**src/rtl/oled_pkg.sv**
```systemverilog
// Shared opcodes, decoder state type and argument-count lookup for the OLED SPI sink.
package oled_pkg;

   localparam logic [7:0] OP_CONTRAST    = 8'h81;
   localparam logic [7:0] OP_CHARGE_PUMP = 8'h8D;
   localparam logic [7:0] OP_MUX_RATIO   = 8'hA8;
   localparam logic [7:0] OP_DISP_OFFSET = 8'hD3;
   localparam logic [7:0] OP_CLK_DIV     = 8'hD5;
   localparam logic [7:0] OP_PRECHARGE   = 8'hD9;
   localparam logic [7:0] OP_COM_PINS    = 8'hDA;
   localparam logic [7:0] OP_VCOMH       = 8'hDB;
   localparam logic [7:0] OP_ADDR_MODE   = 8'h20;
   localparam logic [7:0] OP_COL_RANGE   = 8'h21;
   localparam logic [7:0] OP_PAGE_RANGE  = 8'h22;
   localparam logic [7:0] OP_DISP_OFF    = 8'hAE;
   localparam logic [7:0] OP_DISP_ON     = 8'hAF;

   typedef enum logic [1:0] {
      ST_CMD  = 2'd0,
      ST_ARG1 = 2'd1,
      ST_ARG2 = 2'd2
   } dec_state_e;

   // Number of argument bytes that follow a command opcode.
   function automatic logic [1:0] arg_count(input logic [7:0] op);
      case (op)
         OP_CONTRAST, OP_CHARGE_PUMP, OP_MUX_RATIO, OP_DISP_OFFSET, OP_CLK_DIV,
         OP_PRECHARGE, OP_COM_PINS, OP_VCOMH, OP_ADDR_MODE: arg_count = 2'd1;
         OP_COL_RANGE, OP_PAGE_RANGE:                       arg_count = 2'd2;
         default:                                           arg_count = 2'd0;
      endcase
   endfunction

endpackage

```
**src/rtl/oled_spi_sink_if.sv**
```systemverilog
// SPI pins, framebuffer read port and decoded-byte status of the OLED SPI sink.
interface oled_spi_sink_if #(parameter int AW = 9) ();

   logic          CS;
   logic          SCLK;
   logic          SDIN;
   logic          DC;
   logic [AW-1:0] RD_ADDR;
   logic [7:0]    RD_DATA;
   logic          BYTE_VALID;
   logic [7:0]    BYTE_DATA;
   logic          BYTE_IS_DATA;
   logic          DISP_ON;
   logic          FRAME_DONE;

   modport master (
      output CS, SCLK, SDIN, DC, RD_ADDR,
      input  RD_DATA, BYTE_VALID, BYTE_DATA, BYTE_IS_DATA, DISP_ON, FRAME_DONE
   );

   modport slave (
      input  CS, SCLK, SDIN, DC, RD_ADDR,
      output RD_DATA, BYTE_VALID, BYTE_DATA, BYTE_IS_DATA, DISP_ON, FRAME_DONE
   );

endinterface

```
**src/rtl/oled_spi_deser.sv**
```systemverilog
// Synchronises the SPI pins into CLK and assembles MSB-first bytes; a byte pulses byte_vld
// SYNC_STAGES+1 cycles after its 8th SCLK rise. CS high drops any partial byte.
module oled_spi_deser #(
   parameter int SYNC_STAGES = 2
) (
   input  logic       CLK,
   input  logic       RST_N,
   input  logic       cs,
   input  logic       sclk,
   input  logic       sdin,
   input  logic       dc,
   output logic       byte_vld,
   output logic [7:0] byte_dat,
   output logic       byte_is_data
);

   // Each stage carries {cs, sclk, sdin, dc}.
   logic [SYNC_STAGES-1:0][3:0] sync_q, sync_d;
   logic       sclk_prev_q, sclk_prev_d;
   logic [2:0] bit_cnt_q, bit_cnt_d;
   logic [6:0] shift_q, shift_d;
   logic       byte_vld_q, byte_vld_d;
   logic [7:0] byte_dat_q, byte_dat_d;
   logic       byte_is_data_q, byte_is_data_d;
   logic       s_cs, s_sclk, s_sdin, s_dc, sclk_rise;

   always_comb begin
      sync_d[0] = {cs, sclk, sdin, dc};
      for (int i = 1; i < SYNC_STAGES; i++) sync_d[i] = sync_q[i-1];
      {s_cs, s_sclk, s_sdin, s_dc} = sync_q[SYNC_STAGES-1];
      sclk_rise      = s_sclk & ~sclk_prev_q;
      sclk_prev_d    = s_sclk;
      bit_cnt_d      = bit_cnt_q;
      shift_d        = shift_q;
      byte_vld_d     = 1'b0;
      byte_dat_d     = byte_dat_q;
      byte_is_data_d = byte_is_data_q;
      if (s_cs) begin
         bit_cnt_d = '0;
         shift_d   = '0;
      end else if (sclk_rise) begin
         shift_d   = {shift_q[5:0], s_sdin};
         bit_cnt_d = bit_cnt_q + 3'd1;
         if (bit_cnt_q == 3'd7) begin
            byte_vld_d     = 1'b1;
            byte_dat_d     = {shift_q, s_sdin};
            byte_is_data_d = s_dc;
         end
      end
   end

   always_ff @(posedge CLK or negedge RST_N) begin
      if (!RST_N) begin
         sync_q         <= '0;
         sclk_prev_q    <= 1'b0;
         bit_cnt_q      <= '0;
         shift_q        <= '0;
         byte_vld_q     <= 1'b0;
         byte_dat_q     <= '0;
         byte_is_data_q <= 1'b0;
      end else begin
         sync_q         <= sync_d;
         sclk_prev_q    <= sclk_prev_d;
         bit_cnt_q      <= bit_cnt_d;
         shift_q        <= shift_d;
         byte_vld_q     <= byte_vld_d;
         byte_dat_q     <= byte_dat_d;
         byte_is_data_q <= byte_is_data_d;
      end
   end

   assign byte_vld     = byte_vld_q;
   assign byte_dat     = byte_dat_q;
   assign byte_is_data = byte_is_data_q;

endmodule

```
**src/rtl/oled_spi_sink.sv**
```systemverilog
// SPI display sink: command decode, page/column tracking and, with OLED_SINK_FB_EN, a framebuffer.
// Data lands in memory one cycle after BYTE_VALID; the SPI side has no backpressure.
module oled_spi_sink
   import oled_pkg::*;
#(
   parameter int COLS        = 128,
   parameter int PAGES       = 4,
   parameter int SYNC_STAGES = 2
) (
   input  logic            CLK,
   input  logic            RST_N,
   oled_spi_sink_if.slave  bus
);

   localparam int PW = (PAGES > 1) ? $clog2(PAGES) : 1;

   logic          byte_vld, byte_is_data;
   logic [7:0]    byte_dat;
   dec_state_e    state_q, state_d;
   logic [PW-1:0] page_q, page_d;
   logic [6:0]    col_q, col_d, col_eff;
   logic          disp_on_q, disp_on_d;
   logic          wr_pend_q, wr_pend_d;
   logic          last_col;

   oled_spi_deser #(.SYNC_STAGES(SYNC_STAGES)) u_deser (
      .CLK          (CLK),
      .RST_N        (RST_N),
      .cs           (bus.CS),
      .sclk         (bus.SCLK),
      .sdin         (bus.SDIN),
      .dc           (bus.DC),
      .byte_vld     (byte_vld),
      .byte_dat     (byte_dat),
      .byte_is_data (byte_is_data)
   );

   always_comb begin
      col_eff   = 7'(int'(col_q) % COLS);
      last_col  = (int'(col_eff) == COLS - 1);
      state_d   = state_q;
      page_d    = page_q;
      col_d     = col_q;
      disp_on_d = disp_on_q;
      wr_pend_d = byte_vld & byte_is_data;
      if (wr_pend_q) col_d = last_col ? 7'd0 : col_eff + 7'd1;
      // Data bytes never reach the decoder; argument bytes are swallowed unseen.
      if (byte_vld && !byte_is_data) begin
         case (state_q)
            ST_ARG2: state_d = ST_ARG1;
            ST_ARG1: state_d = ST_CMD;
            ST_CMD: begin
               case (arg_count(byte_dat))
                  2'd1:    state_d = ST_ARG1;
                  2'd2:    state_d = ST_ARG2;
                  default: state_d = ST_CMD;
               endcase
               if (byte_dat[7:3] == 5'b10110) page_d = PW'(int'(byte_dat[2:0]) % PAGES);
               else if (byte_dat[7:4] == 4'h0) col_d[3:0] = byte_dat[3:0];
               else if (byte_dat[7:4] == 4'h1) col_d[6:4] = byte_dat[2:0];
               else if (byte_dat == OP_DISP_ON) disp_on_d = 1'b1;
               else if (byte_dat == OP_DISP_OFF) disp_on_d = 1'b0;
            end
            default: state_d = ST_CMD;
         endcase
      end
   end

   always_ff @(posedge CLK or negedge RST_N) begin
      if (!RST_N) begin
         state_q   <= ST_CMD;
         page_q    <= '0;
         col_q     <= '0;
         disp_on_q <= 1'b0;
         wr_pend_q <= 1'b0;
      end else begin
         state_q   <= state_d;
         page_q    <= page_d;
         col_q     <= col_d;
         disp_on_q <= disp_on_d;
         wr_pend_q <= wr_pend_d;
      end
   end

   assign bus.BYTE_VALID   = byte_vld;
   assign bus.BYTE_DATA    = byte_dat;
   assign bus.BYTE_IS_DATA = byte_is_data;
   assign bus.DISP_ON      = disp_on_q;

`ifdef OLED_SINK_FB_EN
   localparam int DEPTH = COLS * PAGES;
   localparam int AW    = $clog2(DEPTH);

   logic [7:0]    mem [DEPTH];
   logic [7:0]    rd_data_q, rd_data_d;
   logic [7:0]    wr_dat_q, wr_dat_d;
   logic          frame_done_q, frame_done_d;
   logic [AW-1:0] wr_addr;

   always_comb begin
      wr_dat_d     = (byte_vld && byte_is_data) ? byte_dat : wr_dat_q;
      wr_addr      = AW'(int'(page_q) * COLS + int'(col_eff));
      frame_done_d = wr_pend_q && (int'(page_q) == PAGES - 1) && last_col;
      rd_data_d    = mem[bus.RD_ADDR];
   end

   // Contents survive reset; a read colliding with a write sees the old byte.
   always_ff @(posedge CLK) begin
      if (wr_pend_q) mem[wr_addr] <= wr_dat_q;
   end

   always_ff @(posedge CLK or negedge RST_N) begin
      if (!RST_N) begin
         rd_data_q    <= '0;
         wr_dat_q     <= '0;
         frame_done_q <= 1'b0;
      end else begin
         rd_data_q    <= rd_data_d;
         wr_dat_q     <= wr_dat_d;
         frame_done_q <= frame_done_d;
      end
   end

   assign bus.RD_DATA    = rd_data_q;
   assign bus.FRAME_DONE = frame_done_q;
`else
   logic unused_rd_addr;
   assign unused_rd_addr = ^bus.RD_ADDR;
   assign bus.RD_DATA    = '0;
   assign bus.FRAME_DONE = 1'b0;
`endif

endmodule

```
**src/flat_wrapper.sv**
```systemverilog
// flat-port wrapper written by rule: the top's interface ports become plain ports
module oled_spi_sink_flat import oled_pkg::*;
#(
   parameter int COLS        = 128,
   parameter int PAGES       = 4,
   parameter int SYNC_STAGES = 2
)
  (CLK, RST_N, bus_CS, bus_SCLK, bus_SDIN, bus_DC, bus_RD_ADDR, bus_RD_DATA, bus_BYTE_VALID, bus_BYTE_DATA, bus_BYTE_IS_DATA, bus_DISP_ON, bus_FRAME_DONE);
  oled_spi_sink_if bus_i ();
  input  logic CLK;
  input  logic RST_N;
  input wire logic [$bits(bus_i.CS)-1:0] bus_CS;
  input wire logic [$bits(bus_i.SCLK)-1:0] bus_SCLK;
  input wire logic [$bits(bus_i.SDIN)-1:0] bus_SDIN;
  input wire logic [$bits(bus_i.DC)-1:0] bus_DC;
  input wire logic [$bits(bus_i.RD_ADDR)-1:0] bus_RD_ADDR;
  output wire logic [$bits(bus_i.RD_DATA)-1:0] bus_RD_DATA;
  output wire logic [$bits(bus_i.BYTE_VALID)-1:0] bus_BYTE_VALID;
  output wire logic [$bits(bus_i.BYTE_DATA)-1:0] bus_BYTE_DATA;
  output wire logic [$bits(bus_i.BYTE_IS_DATA)-1:0] bus_BYTE_IS_DATA;
  output wire logic [$bits(bus_i.DISP_ON)-1:0] bus_DISP_ON;
  output wire logic [$bits(bus_i.FRAME_DONE)-1:0] bus_FRAME_DONE;
  assign bus_i.CS = bus_CS;
  assign bus_i.SCLK = bus_SCLK;
  assign bus_i.SDIN = bus_SDIN;
  assign bus_i.DC = bus_DC;
  assign bus_i.RD_ADDR = bus_RD_ADDR;
  assign bus_RD_DATA = bus_i.RD_DATA;
  assign bus_BYTE_VALID = bus_i.BYTE_VALID;
  assign bus_BYTE_DATA = bus_i.BYTE_DATA;
  assign bus_BYTE_IS_DATA = bus_i.BYTE_IS_DATA;
  assign bus_DISP_ON = bus_i.DISP_ON;
  assign bus_FRAME_DONE = bus_i.FRAME_DONE;
  oled_spi_sink #(.COLS(COLS), .PAGES(PAGES), .SYNC_STAGES(SYNC_STAGES)) u_core (.CLK(CLK), .RST_N(RST_N), .bus(bus_i));
endmodule
```
**config.mk**
```make
export PLATFORM = asap7
export DESIGN_NAME = oled_spi_sink_flat
export DESIGN_NICKNAME = d
export VERILOG_FILES = /design/src/rtl/oled_pkg.sv /design/src/rtl/oled_spi_sink_if.sv /design/src/rtl/oled_spi_deser.sv /design/src/rtl/oled_spi_sink.sv /design/src/flat_wrapper.sv
export SDC_FILE = /design/constraint.sdc
export NUM_CORES = 1
export LEC_CHECK = 0
export BUFFER_PORTS_ARGS = -buffer_cell BUFx4_ASAP7_75t_R
export CAP_MARGIN = 10
export CELL_PAD_IN_SITES_DETAIL_PLACEMENT = 1
export CELL_PAD_IN_SITES_GLOBAL_PLACEMENT = 1
export CORE_MARGIN = 2
export CORE_UTILIZATION = 47
export CORNER = TC
export DETAILED_ROUTE_END_ITERATION = 7
export PLACE_DENSITY_LB_ADDON = 0.1
export RECOVER_POWER = 25
export SLEW_MARGIN = 10
export SYNTH_ARGS = -nofsm -noshare
export SYNTH_HDL_FRONTEND = slang
export SYNTH_SLANG_ARGS = --single-unit
export TNS_END_PERCENT = 30
```
**constraint.sdc**
```tcl
# times in ps, capacitances in fF
create_clock -name CLK -period 431 [get_ports CLK]
set_clock_uncertainty 5 [all_clocks]
set_input_delay 43.1 -clock CLK [delete_from_list [all_inputs] [get_ports CLK]]
set_output_delay 43.1 -clock CLK [all_outputs]
set_load 5 [all_outputs]
```
==> out/qor.csv <==
stage,metric,value,unit
global_routing,first-pass GRT wire length,600,um
setup_path,Critical Path AT,304,ps
drt,Top Metal Used,M5,
run,max cap viols,0,
die,total die area,115,sq um
placed_design,buffers added on ports,16,
sta,Final Critical Period,275,ps
yosys,Ys Warns,1,
sta,"Hold Vio Cnt, Final",0,
sta,RSZ-0062 raised after global routing,false,
yosys,"top cells by area, synth","DFFASRHQNx1 57%, NAND2x1 5.4%, OAI22x1 4.8%",
yosys,Seq cells post-synth,32,
drt,DR iter-0 viols,24,
clock_network,TritonCTS buffer count,5,
sta,Relative slew margins,48.9,%
final_layout,ratio of cells with drive above 1 in the final layout,29.9,%
clock_network,H-tree depth,2,
drt,vias per cell,5.46,
setup_path,startpoint types,register,
die,Die X,10.7,um
drt,M3 routed WL,192,um
sta,setup_tns,0,ps
clock_network,clock latency on the worst-skew pair,51,ps
pwr,PwrDens,4700,nW/um^2
final_layout,number of nets in the layout,199,
setup_path,"Largest delay share family, worst path",simple AND/OR/NAND/NOR gates,
yosys,post-synthesis sequential area ratio,57.1,%
global_routing,number of global-route vias before repair,1258,
yosys,Post-synth top cells,"32 x DFFASRHQNx1, 17 x INVx1, 13 x NAND2x1",
yosys,"Top FF cell, synth",DFFASRHQNx1,
final_layout,layout overhead on the synthesized area,21.3,%
clock_network,CTS tree,built,
yosys,Mapped Cells,130,
die,die span in y,10.7,um
placed_design,Post-Place Worst Slack,157,ps
yosys,share of the synthesized area in the top cell type,57.1,%
die,IO Count,35,
drt,Post-route DRC,0,
drt,WL final,371,um
yosys,"count leader, synth",DFFASRHQNx1,
yosys,Mean Syn Cell Area,0.163,sq um
final_layout,fillcell total,314,
drt,Vias,1267,
sta,Slew @ Worst Pin,164,ps
placed_design,routability cong.,0.527,
hold_path,worst min-delay path class,primary input to register,
setup_path,CP Max Fanout,19,
sta,f_max,3640,MHz
sta,hold slack final,6.89,ps
setup_path,"Worst Path Class, Setup",register to register,
sta,Setup-failing EPs final,0,
drt,DRT antenna net count,0,
yosys,Netlist cell types,29,
setup_path,worst endpoint required time,460,ps
die,core area,43.0,sq um
global_routing,largest net degree at the start of global routing,33,
clock_network,"Clk pin slew, worst setup/hold paths",32,ps
final_layout,ant diodes,0,
setup_path,kind of end point of the critical path,register,
placed_design,HPWL after DPL,289,um
yosys,Synth area leader,DFFASRHQNx1,
global_routing,grt total ovfl,0,
setup_path,CP bufs+invs,0,
status,outcome,"finished, final reports clean",
die,FP Rows,24,
pwr,Max IR drop VDD,1160,uV
drt,M4 wire len,37,um
yosys,Async SR Flop Fraction,100,%
pwr,LEAKAGE,18.2,nW
setup_path,Worst path slowest cell,AND5x1,
sta,crit share post-route,63.7,%
drt,DRT Pass-1 Iters,2,
global_routing,Total GRT Usage,4.20,%
clock_network,clock root buffer,BUFx2,
setup_path,crit path cell chain,"NOR2x1, AND5x1, OA21x2",
yosys,"Cell Area, Synth",21.2,sq um
drt,Avg WL per Cell,1.60,um
setup_path,crit-path max cell delay,105,ps
sta,Max Transition Viols Final,0,
die,Initial Utilization,49.3,%
clock_network,post-cts gate resize count,0,
clock_network,clock net sink count,32,
clock_network,Max Root-Sink Buffers,2,
sta,setup ws final,156,ps
drt,wl on M2,126,um
## registers in the layout, indices dropped and copies added, names as in the netlist
name and flops:
u_core.u_deser.byte_dat 8, u_core.u_deser.shift_q 7, u_core.u_deser.sync_d 4, u_core.u_deser.bit_cnt_q 3, u_core.state_q 2, u_core.bus.DISP_ON 1, u_core.u_deser.byte_is_data 1, u_core.u_deser.byte_vld 1
u_core.u_deser.s_cs 1, u_core.u_deser.s_dc 1, u_core.u_deser.s_sclk 1, u_core.u_deser.s_sdin 1, u_core.u_deser.sclk_prev_q 1
## per-stage QoR
stage | total power (W) | instance area [sq um] | utilization, % | std cells
final | 0.000121 | 25.7 | 59.8 | 232
after CTS | 0.000121 | 25.8 | 59.9 | 232
after floorplan | 0.0000681 | 22.9 | - | 169
after global routing | 0.000125 | 25.7 | 59.8 | 232
after global placement | 0.0000694 | 24.8 | 57.5 | 220
after detailed placement | 0.0000697 | 24.8 | 57.5 | 220
## logic make-up (layout without fill, tap and decap cells)
kind of cell | after synthesis | in the layout | synth area share, %
XOR/XNOR | 6 | 6 | 4.60
buffers and inverters | 33 | 48 | 10.1
AO/OA/AOI/OAI | 24 | 24 | 12.9
other | 2 | 41 | 0.412
adder cells (fa/ha/maj) | 1 | 1 | 0.687
AND/OR/NAND/NOR | 32 | 32 | 14.1
flip-flops | 32 | 32 | 57.1
## routing by layer
layer	track usage (%)	up-vias
M1	-	475
M2	7.76	708
M3	8.84	65
M4	2.69	19
M5	1.22	0
M6	0	0
M7	0	-
## worst paths after layout
path,startpoint,to,slack [ps],cells after the start
setup reg to reg,u_core.u_deser.bit_cnt_q[0],u_core.u_deser.byte_dat[7],156,3
max in group asynchronous,RST_N,u_core.u_deser.bit_cnt_q[2],365,2
min in group asynchronous,RST_N,u_core.bus.DISP_ON,19,2
hold reg to reg,u_core.u_deser.sync_d[7],u_core.u_deser.s_cs,41,1
setup / recovery,u_core.u_deser.bit_cnt_q[0],u_core.u_deser.byte_dat[7],156,3
hold / removal,bus_DC,u_core.u_deser.sync_d[4],7,2
## power by group
part	switching [W]	internal (W)
registers	0.00000170	0.0000555
clock network	0.0000295	0.0000226
logic	0.00000867	0.00000288
## cells in the final DEF, fill, tap and decap left out, drive strengths merged
| cell type | netlist | layout |
|---|---|---|
| DFFASRHQN | 32 | 32 |
| TIEHI | 1 | 32 |
| BUF | 13 | 27 |
| INV | 20 | 21 |
| NAND2 | 13 | 13 |
| OA21 | 10 | 10 |
| TIELO | 1 | 9 |
| OAI22 | 7 | 7 |
| AND2 | 5 | 5 |
| XOR2 | 5 | 5 |
| AO21 | 4 | 4 |
| OR4 | 4 | 4 |
| NOR2 | 2 | 2 |
| AND5 | 2 | 2 |
| OR5 | 2 | 2 |
| OR3 | 1 | 1 |
| XNOR2 | 1 | 1 |
| AND4 | 1 | 1 |
| MAJ | 1 | 1 |
| OR2 | 1 | 1 |
| OA211 | 1 | 1 |
| AOI21 | 1 | 1 |
| OAI21 | 1 | 1 |
| AND3 | 1 | 1 |
## final cells by class
type                       count  area, sq um  share of cell area, %
timing repair buffer          21         1.97                   7.64
tie                           41         1.79                   6.96
sequential                    32         12.1                   47.1
clock buffer                   6        0.569                   2.21
tap                           48         1.40                   5.44
clock inverter                 1       0.0875                  0.340
inverter                      20        0.933                   3.62
multi-input combinational     63         6.87                   26.7
## timing repair
| item | CTS | global route |
|---|---|---|
| setup buffers | 0 | 0 |
| hold endpoints to repair | 36 | 0 |
| hold buffers | 5 | 0 |
Power figures use the tool's default switching activity.
